[config.mk]
export PLATFORM = asap7
export DESIGN_NAME = fifo_stream_reader
export DESIGN_NICKNAME = d
export VERILOG_FILES = /design/src/rtl/fifo_stream_reader.sv
export SDC_FILE = /design/constraint.sdc
export NUM_CORES = 1
export LEC_CHECK = 0
export ABC_CLOCK_PERIOD_IN_PS = 543
export BUFFER_PORTS_ARGS = -buffer_cell BUFx2_ASAP7_75t_R
export CAP_MARGIN = 20
export CORE_AREA = 1 1 8.1 8.3
export CORNER = TC
export CTS_BUF_LIST = BUFx16f_ASAP7_75t_R
export DETAILED_ROUTE_END_ITERATION = 12
export DIE_AREA = 0 0 9.1 9.3
export GPL_TIMING_DRIVEN = 0
export PLACE_DENSITY = 0.91
export SYNTH_ARGS = -nofsm -noshare
export SYNTH_HDL_FRONTEND = slang
export SYNTH_SLANG_ARGS = --single-unit
[constraint.sdc]
# times in ps, capacitances in fF
create_clock -name clk -period 543 [get_ports clk]
set_input_delay 54.3 -clock clk [delete_from_list [all_inputs] [get_ports clk]]
set_output_delay 54.3 -clock clk [all_outputs]
set_load 0.5 [all_outputs]
[src/rtl/fifo_stream_reader.sv]
// Read-side agent for the synchronous FIFO: pops words and presents them on a
// valid/ready stream through a 2-entry buffer that hides the FIFO read latency.
module fifo_stream_reader #(
  parameter int DATA_W = 8,
  parameter int CNT_W  = 16
) (
  input  logic              clk,
  input  logic              rst,
  input  logic              fifo_empty,
  input  logic [DATA_W-1:0] fifo_d_out,
  output logic              fifo_rd_en,
  output logic              m_valid,
  input  logic              m_ready,
  output logic [DATA_W-1:0] m_data,
  input  logic              flush,
  output logic [CNT_W-1:0]  xfer_cnt,
  output logic              idle
);

  logic [DATA_W-1:0] buf_q [2];
  logic              rd_ptr;
  logic              wr_ptr;
  logic              inflight;
  logic [1:0]        occ;
  logic              pop;
  logic              capture;
  logic [2:0]        credit;

  always_comb begin
    m_valid    = (occ != 2'd0);
    m_data     = buf_q[rd_ptr];
    pop        = m_valid && m_ready;
    capture    = inflight && !flush;
    // Slots committed after this cycle; a pop frees one immediately so a
    // steady stream keeps one word buffered and one in flight.
    credit     = {1'b0, occ} + {2'b00, inflight} - {2'b00, pop};
    fifo_rd_en = rst && !flush && !fifo_empty && (credit < 3'd2);
    idle       = (occ == 2'd0) && !inflight && fifo_empty;
  end

  always_ff @(posedge clk) begin
    if (!rst) begin
      buf_q[0] <= '0;
      buf_q[1] <= '0;
      rd_ptr   <= 1'b0;
      wr_ptr   <= 1'b0;
      inflight <= 1'b0;
      occ      <= '0;
      xfer_cnt <= '0;
    end else if (flush) begin
      rd_ptr   <= 1'b0;
      wr_ptr   <= 1'b0;
      inflight <= 1'b0;
      occ      <= '0;
    end else begin
      inflight <= fifo_rd_en;
      if (capture) begin
        buf_q[wr_ptr] <= fifo_d_out;
        wr_ptr        <= ~wr_ptr;
      end
      if (pop) begin
        rd_ptr   <= ~rd_ptr;
        xfer_cnt <= xfer_cnt + CNT_W'(1);
      end
      case ({capture, pop})
        2'b10:   occ <= occ + 2'd1;
        2'b01:   occ <= occ - 2'd1;
        default: occ <= occ;
      endcase
    end
  end

endmodule

==> results of run 1 <==
==> power breakdown <==
group,leakage (nW),switching [mW],internal (mW)
clock network,2.74,0.0348,0.0651
logic,21.4,0.00471,0.00426
registers,8.33,0.000444,0.0848
total,32.4,0.0399,0.154
==> worst max-delay path, stage by stage (launching register included) <==
cell and delay (ps):
DFFHQNx1 47, BUFx2 34, BUFx2 40, NAND2x1 16, OA21x2 22, BUFx2 17
==> placed cells by master, fill, tap and decap left out, drive strengths merged <==
cell type,n
OR2,4
NOR3,1
OAI21,7
OR5,5
OR4,9
BUF,52
AND5,6
XNOR2,3
XOR2,1
AOI22,1
NOR2,5
INV,42
DFFHQN,38
AO22,8
AND2,9
AND3,24
OR3,14
OA21,9
AO21,14
NAND2,14
==> metal layers <==
metal | vias to the layer above | share of wire | routed length, µm | GRT usage
M7 | - | 0 | 0 | 0
M6 | 0 | 0 | 0 | 0
M5 | 0 | 0.047 | 23 | 0.0315
M4 | 31 | 0.089 | 44 | 0.0282
M3 | 115 | 0.50 | 246 | 0.146
M2 | 1024 | 0.36 | 177 | 0.154
M1 | 839 | - | - | -
==> cell families (layout without fill, tap and decap cells) <==
group	after synthesis	count (layout)
flops	38	38
buf+inv	48	94
compound gates	39	39
simple gates	91	91
xor+xnor	4	4
==> flip-flops by register name (all words and copies together), names as in the netlist, named ones only <==
signal	flops
occ	2
xfer_cnt	16
inflight	1
rd_ptr	1
wr_ptr	1
buf_q	16
==> worst paths after layout <==
path                       startpoint                        end  slack [ps]
min                     fifo_d_out[3]  buf_q[0][3]$_SDFFCE_PN0P_          37
max reg2reg  xfer_cnt[2]$_SDFFE_PN0P_   xfer_cnt[8]$_SDFFE_PN0P_         271
max                          register                  m_data[6]         270
min reg2reg       rd_ptr$_SDFFE_PP0P_                   register          68
==> final cells by class <==
cell class,count,area [µm²],area share
well taps,52,1.52,0.0459
inverters,39,1.71,0.0517
clock buffers,5,1.60,0.0486
flip-flops and latches,38,11.1,0.336
repair buffers,38,2.77,0.0839
multi-input cells,134,13.3,0.404
clock inverters,3,0.190,0.00574
plain buffers,9,0.802,0.0243
==> stage by stage <==
stage / total power, mW / utilization
floorplan: 0.0927 / -
global placement: 0.0961 / 0.629
detailed placement: 0.0961 / 0.629
CTS: 0.195 / 0.665
global route: 0.198 / 0.665
finish: 0.194 / 0.665
==> results.tsv, run 1 <==
metric	value	unit
cell taking the most area after synthesis	DFFHQNx1	
CTS Buf Count	5	
TritonCTS clock tree	built	
Clock Tree Buf Depth	2	
DRC	0	
XOR/XNOR Fraction of Synth Area	0.0238	
wire length per cell	1.55	µm
number of diodes	0	
synth warn	1	
Hold Fails Final Rpt	0	
min Tclk post-route	273	ps
Min-Delay Path Depth	2	
first-pass GRT wire length	800	µm
FF-to-FF path depth	5	
die footprint	84.6	µm²
Compound-Gate Fraction of Synth Area	0.154	
clk sinks	38	
Die Y	9.30	µm
Clk Latency, worst-skew pair	40	ps
Cells after DPL	310	
Total Wirelength	492	µm
most numerous cell in the Yosys netlist	INVx1	
Simple-Gate Fraction of Synth Area	0.317	
via count of the routed design	2009	
Post-synth top cells	INVx1, DFFHQNx1, AND3x1	
outcome	complete, no violations	
Final Instance Count excl. Fillers	318	
First DRT Iteration DRCs	20	
row count	26	
RSZ-0062 raised after global routing	false	
largest net degree at the start of global routing	13	
Adder-Cell Fraction of Synth Area	0	
Fillers	247	
share of the synthesized area in the top cell type	0.411	
Port-buffer cells	38	
actual slew at the worst max-slew pin	59.3	ps
Post CTS Setup Buffer Count	0	
Reg clk slew, reported paths	11	ps
H-tree depth	2	
placed instance area	31.2	µm²
Worst VDD drop	1840	µV
period utilization	0.503	
Initial Utilization	0.542	
Worst Setup End Kind	output port	
critical path fanouts, max	10	
Final WS setup	270	ps
Avg Vias per Cell	6.32	
Highest Clock Rate	3660	MHz
gp weighted congestion	0.490	
CP startpoint kind	register	
number of top-level pins	40	
Slew headroom	0.815	
GRT Total Usage	0.0736	
setup total negative slack	0	ps
ratio of cells with drive above 1 in the final layout	0.305	
CTS Hold Buffers Added	0	
Root Driver	BUFx16f	
max cap viols	0	
Horiz. Die Dim	9.10	µm
Setup Viol. Count Final	0	
ANT nets after route	0	
Mapped Area	26.9	µm²
leak pwr	32.4	nW
Final Max Tran Viols	0	
largest family of logic cells by synthesized area	simple AND/OR/NAND/NOR gates	
worst slack, placed	269	ps
pwr dens	5880	nW/µm²
CP Data Arrival Time	219	ps
synthesized net count	233	
grt ovf	0	
Crit Path Category	register to output port	
top_reg_cell synth	DFFHQNx1	
drt first pass iters	4	
Synth Register Bits	38	
Min-Delay Path Class	input port to register	
Synth Area per Inst	0.122	µm²
Final #Nets	278	
Synth Instances	220	
Post-DP HPWL	369	µm
core area	49.7	µm²
final instance area	33.0	µm²
Seq/Total Area, Yosys	0.411	
Clock Skews	2.50	ps
vias in the first global route	1908	
Post-synth ARST share	0	
synthesis-to-layout area growth	22.6	%
post-cts sizing count	0	
synth unique cells	22	
WP data required	489	ps
Hold WS	36.8	ps
Area contributors post-synth	DFFHQNx1, AND3x1, INVx1	
Note: power is estimated with default switching activity, not from simulation.
==> inputs of run 2 (changes only) <==
Settings changed: ABC_CLOCK_PERIOD_IN_PS 543 to 272.
Clock period 543 ps to 272 ps, I/O delays scaled along.
==> results.tsv, run 2 (synthesized netlist as in run 1, its figures left out) <==
metric	value	unit	change
period utilization	0.974		
first-pass GRT wire length	800	µm	unchanged
pwr dens	11600	nW/µm²	was 5880 nW/µm²
ANT nets after route	0		unchanged
Clock Skews	2.42	ps	was 2.50 ps
leak pwr	33.1	nW	was 32.4 nW
Final Max Tran Viols	0		unchanged
Slew headroom	0.803		was 0.815
H-tree depth	2		unchanged
Crit Path Category	register to register		was register to output port
First DRT Iteration DRCs	28		was 20
ratio of cells with drive above 1 in the final layout	0.316		was 0.305
FF-to-FF setup slack	7	ps	was 271 ps
DRC	0		unchanged
Clock Tree Buf Depth	2		unchanged
Initial Utilization	0.542		unchanged
actual slew at the worst max-slew pin	63.1	ps	was 59.3 ps
Post-DP HPWL	369	µm	unchanged
RSZ-0062 raised after global routing	false		unchanged
gp weighted congestion	0.490		unchanged
vias in the first global route	1908		unchanged
core area	49.7	µm²	unchanged
crit path from	xfer_cnt[0]$_SDFFE_PN0P_		
die footprint	84.6	µm²	unchanged
CTS Buf Count	5		unchanged
Worst VDD drop	3680	µV	was 1840 µV
row count	26		unchanged
most used cells in the layout excluding fill and tap cells	BUFx2, INVx1, DFFHQNx1		unchanged
CP startpoint kind	register		unchanged
Setup Viol. Count Final	0		unchanged
Port-buffer cells	38		unchanged
Horiz. Die Dim	9.10	µm	unchanged
critical path fanouts, max	10		unchanged
number of diodes	0		unchanged
largest net degree at the start of global routing	13		unchanged
number of top-level pins	40		unchanged
Reg clk slew, reported paths	11	ps	about the same
drt first pass iters	4		unchanged
setup total negative slack	0	ps	unchanged
Final Instance Count excl. Fillers	321		was 318
Total Wirelength	508	µm	was 492 µm
wire length per cell	1.58	µm	was 1.55 µm
CP Data Arrival Time	291	ps	was 219 ps
grt ovf	0		unchanged
min Tclk post-route	265	ps	
GRT Total Usage	0.0736		unchanged
Cells after DPL	310		unchanged
Min-Delay Path Class	input port to register		unchanged
outcome	complete, no violations		unchanged
leading registers by flop count	buf_q (16), xfer_cnt (16), occ (2)		unchanged
worst min-delay path startpoint	fifo_d_out[3]		unchanged
clk sinks	38		unchanged
via count of the routed design	2031		was 2009
Die Y	9.30	µm	unchanged
Avg Vias per Cell	6.33		was 6.32
Highest Clock Rate	3780	MHz	
Root Driver	BUFx16f		unchanged
Clk Latency, worst-skew pair	40	ps	about the same
max cap viols	0		unchanged
CTS Hold Buffers Added	0		unchanged
TritonCTS clock tree	built		unchanged
Final #Nets	281		was 278
leading cell type in the layout, fill and taps excluded	BUFx2		unchanged
Worst Setup End Kind	register		was output port
Hold Fails Final Rpt	0		unchanged
R2R Path Start	xfer_cnt[0]$_SDFFE_PN0P_		was xfer_cnt[2]$_SDFFE_PN0P_
WP data required	298	ps	was 489 ps
synthesis-to-layout area growth	23.6	%	was 22.6%
run 2: changes by cell type in the layout (fill, tap and decap cells not counted):
cell      change
BUFx3         +3
DFFHQNx2      +1
DFFHQNx1      -1
run 2: metrics by stage:
| step | area, µm² | setup WS, ps | utilization | hold slack [ps] | power [mW] |
|---|---|---|---|---|---|
| finish | 33.3 | 7.11 | 0.670 | 9.92 | 0.387 |
| global route | 33.3 | 1.27 | 0.670 | 10.2 | 0.395 |
| CTS | 33.0 | 1.34 | 0.665 | 10.2 | 0.389 |
| detailed placement | 31.2 | -2.35 | 0.629 | 52.7 | 0.192 |
| global placement | 31.2 | 0.690 | 0.629 | 52.3 | 0.192 |
| floorplan | 26.9 | 12.0 | - | 34.3 | 0.185 |
run 2: final cells by class:
type | instances | area, µm²
well taps | 52 | 1.52
clock buffers | 5 | 1.60
fillers | 244 | 16.4
plain buffers | 9 | 0.802
flip-flops and latches | 38 | 11.1
multi-input cells | 134 | 13.3
clock inverters | 3 | 0.190
repair buffers | 41 | 3.03
inverters | 39 | 1.71
run 2: what timing repair did:
action	4_1_cts	5_1_grt
endpoints found under the setup margin	0	1
setup buffers	0	3
gates resized for setup	0	1
run 2: layer usage:
metal	up-vias	GRT usage	routed length, µm
M1	845	-	-
M2	1033	0.154	185
M3	122	0.146	252
M4	31	0.0282	46
M5	0	0.0315	23
M6	0	0	0
M7	-	0	0
run 2: critical path, cell delays in order (launching register included):
cell	delay [ps]
DFFHQNx1	51
BUFx6f	24
OR4x1	33
OR4x1	52
BUFx6f	30
OR5x1	49
OAI21x1	10
run 2: power by group:
part           internal (mW)  leakage, nW  switching (mW)
clock                  0.130         2.74          0.0692
combinational        0.00850         22.0         0.00953
sequential             0.169         8.38        0.000884
run 2: final timing paths:
check	endpoint	depth (start not counted)
max	xfer_cnt[8]$_SDFFE_PN0P_	6
min	buf_q[0][3]$_SDFFCE_PN0P_	2
max reg2reg	xfer_cnt[8]$_SDFFE_PN0P_	6
min reg2reg	register	2
==> inputs of run 3 (changes only) <==
Settings changed: CELL_PAD_IN_SITES_DETAIL_PLACEMENT set to 0, CELL_PAD_IN_SITES_GLOBAL_PLACEMENT set to 1, CORE_AREA 1 1 8.1 8.3 to 1 1 9.1 9.3, CTS_CLUSTER_DIAMETER set to 10, DIE_AREA 0 0 9.1 9.3 to 0 0 10.1 10.3.
==> results.tsv, run 3 (synthesized netlist as in run 1, its figures left out) <==
metric	value	unit	change
Crit Path Category	register to register		unchanged
Pwr Total	0.440	mW	was 0.387 mW
H-tree depth	2		unchanged
ratio of cells with drive above 1 in the final layout	0.312		was 0.316
CP Data Arrival Time	293	ps	was 291 ps
Die Y	10.3	µm	was 9.30 µm
critical path fanouts, max	10		unchanged
row count	30		was 26
outcome	complete, no violations		unchanged
Buf/Inv on CP	2		unchanged
Setup Viol. Count Final	0		unchanged
period utilization	0.975		was 0.974
die footprint	104	µm²	was 84.6 µm²
grt ovf	0		unchanged
Initial Utilization	0.413		was 0.542
delay-heaviest family, CP	simple AND/OR/NAND/NOR gates		unchanged
CTS Buf Count	5		unchanged
min Tclk post-route	265	ps	about the same
wire length per cell	1.53	µm	was 1.58 µm
number of top-level pins	40		unchanged
Highest Clock Rate	3770	MHz	was 3780 MHz
Final Max Tran Viols	0		unchanged
TritonCTS clock tree	built		unchanged
leading registers by flop count	buf_q (16), xfer_cnt (16), occ (2)		unchanged
Finished Core Util	0.522		was 0.670
Horiz. Die Dim	10.1	µm	was 9.10 µm
CP Cell Sequence	BUFx6f -> OR4x1 -> OR4x1 -> BUFx6f -> OR5x1 -> OAI21x1		unchanged
placed instance area	31.4	µm²	was 31.2 µm²
Worst Setup End Kind	register		unchanged
WP data required	300	ps	was 298 ps
Worst VDD drop	4760	µV	was 3680 µV
gp weighted congestion	0.521		was 0.490
pwr dens	12900	nW/µm²	was 11600 nW/µm²
Final #Nets	281		unchanged
Final Instance Count excl. Fillers	329		was 321
vias in the first global route	1865		was 1908
core area	65.2	µm²	was 49.7 µm²
synthesis-to-layout area growth	26.4	%	was 23.6%
actual slew at the worst max-slew pin	62.5	ps	was 63.1 ps
DRC	0		unchanged
Clock Skews	2.60	ps	was 2.42 ps
clk sinks	38		unchanged
ANT nets after route	0		unchanged
number of diodes	0		unchanged
Clock Tree Buf Depth	2		unchanged
GRT Total Usage	0.0611		was 0.0736
max cap viols	0		unchanged
Slew headroom	0.805		was 0.803
RSZ-0062 raised after global routing	false		unchanged
drt first pass iters	2		was 4
Avg Vias per Cell	6.06		was 6.33
largest net degree at the start of global routing	14		was 13
slowest CP cell	OR4x1		unchanged
First DRT Iteration DRCs	67		was 28
Post-DP HPWL	372	µm	was 369 µm
via count of the routed design	1993		was 2031
Root Driver	BUFx16f		unchanged
Cells after DPL	318		was 310
most used cells in the layout excluding fill and tap cells	BUFx2, INVx1, DFFHQNx1		unchanged
Min-Delay Path Class	input port to register		unchanged
Port-buffer cells	38		unchanged
Hold Fails Final Rpt	0		unchanged
Reg clk slew, reported paths	11	ps	about the same
CTS Hold Buffers Added	0		unchanged
largest stage delay on the critical path	52	ps	about the same
Clk Latency, worst-skew pair	40	ps	about the same
CP startpoint kind	register		unchanged
final instance area	34.0	µm²	was 33.3 µm²
leading cell type in the layout, fill and taps excluded	BUFx2		unchanged
first-pass GRT wire length	822	µm	was 800 µm
Total Wirelength	504	µm	was 508 µm
leak pwr	34.0	nW	was 33.1 nW
setup total negative slack	0	ps	unchanged
-- run 3: final cells by class --
| cell class | count | area [µm²] |
|---|---|---|
| Sequential cell | 38 | 11.1 |
| Buffer | 9 | 0.802 |
| Fill cell | 361 | 31.1 |
| Inverter | 39 | 1.71 |
| Tap cell | 60 | 1.75 |
| Clock buffer | 7 | 2.25 |
| Clock inverter | 1 | 0.0729 |
| Timing Repair Buffer | 41 | 3.03 |
| Multi-Input combinational cell | 134 | 13.3 |
-- run 3: routing by layer --
metal / GRT usage / routed length (µm)
M7: 0 / 0
M6: 0 / 0
M5: 0.0203 / 17
M4: 0.0263 / 49
M3: 0.121 / 244
M2: 0.130 / 192
-- run 3: what timing repair did --
item                                    in CTS  in global routing
endpoints found under the setup margin       0                  1
setup buffers                                0                  3
gates resized for setup                      0                  0
-- run 3: final timing paths --
path         cells after the start  slack, ps                        end                      from
max reg2reg                      6          7   xfer_cnt[8]$_SDFFE_PN0P_  xfer_cnt[0]$_SDFFE_PN0P_
min reg2reg                      2         69                   register       rd_ptr$_SDFFE_PP0P_
min                              2         10  buf_q[0][6]$_SDFFCE_PN0P_             fifo_d_out[6]
max                              6          7   xfer_cnt[8]$_SDFFE_PN0P_  xfer_cnt[0]$_SDFFE_PN0P_
-- run 3: where the power goes --
part	switching (mW)	internal, mW	leakage, nW
registers	0.000861	0.169	8.33
logic	0.00927	0.00850	22.0
clock network	0.0742	0.178	3.66
total	0.0843	0.356	34.0
-- run 3: worst reg2reg max path: stages, from the launching register on --
cell and delay, ps:
DFFHQNx1 52, BUFx6f 24, OR4x1 34, OR4x1 52
BUFx6f 31, OR5x1 51, OAI21x1 10
-- run 3: through the flow --
stage               setup slack [ps]  hold WS (ps)
floorplan                       12.0          34.3
global placement               -2.06          52.6
detailed placement            -0.647          52.9
CTS                             3.78          9.76
global route                   0.305          8.88
finish                          6.80          9.82
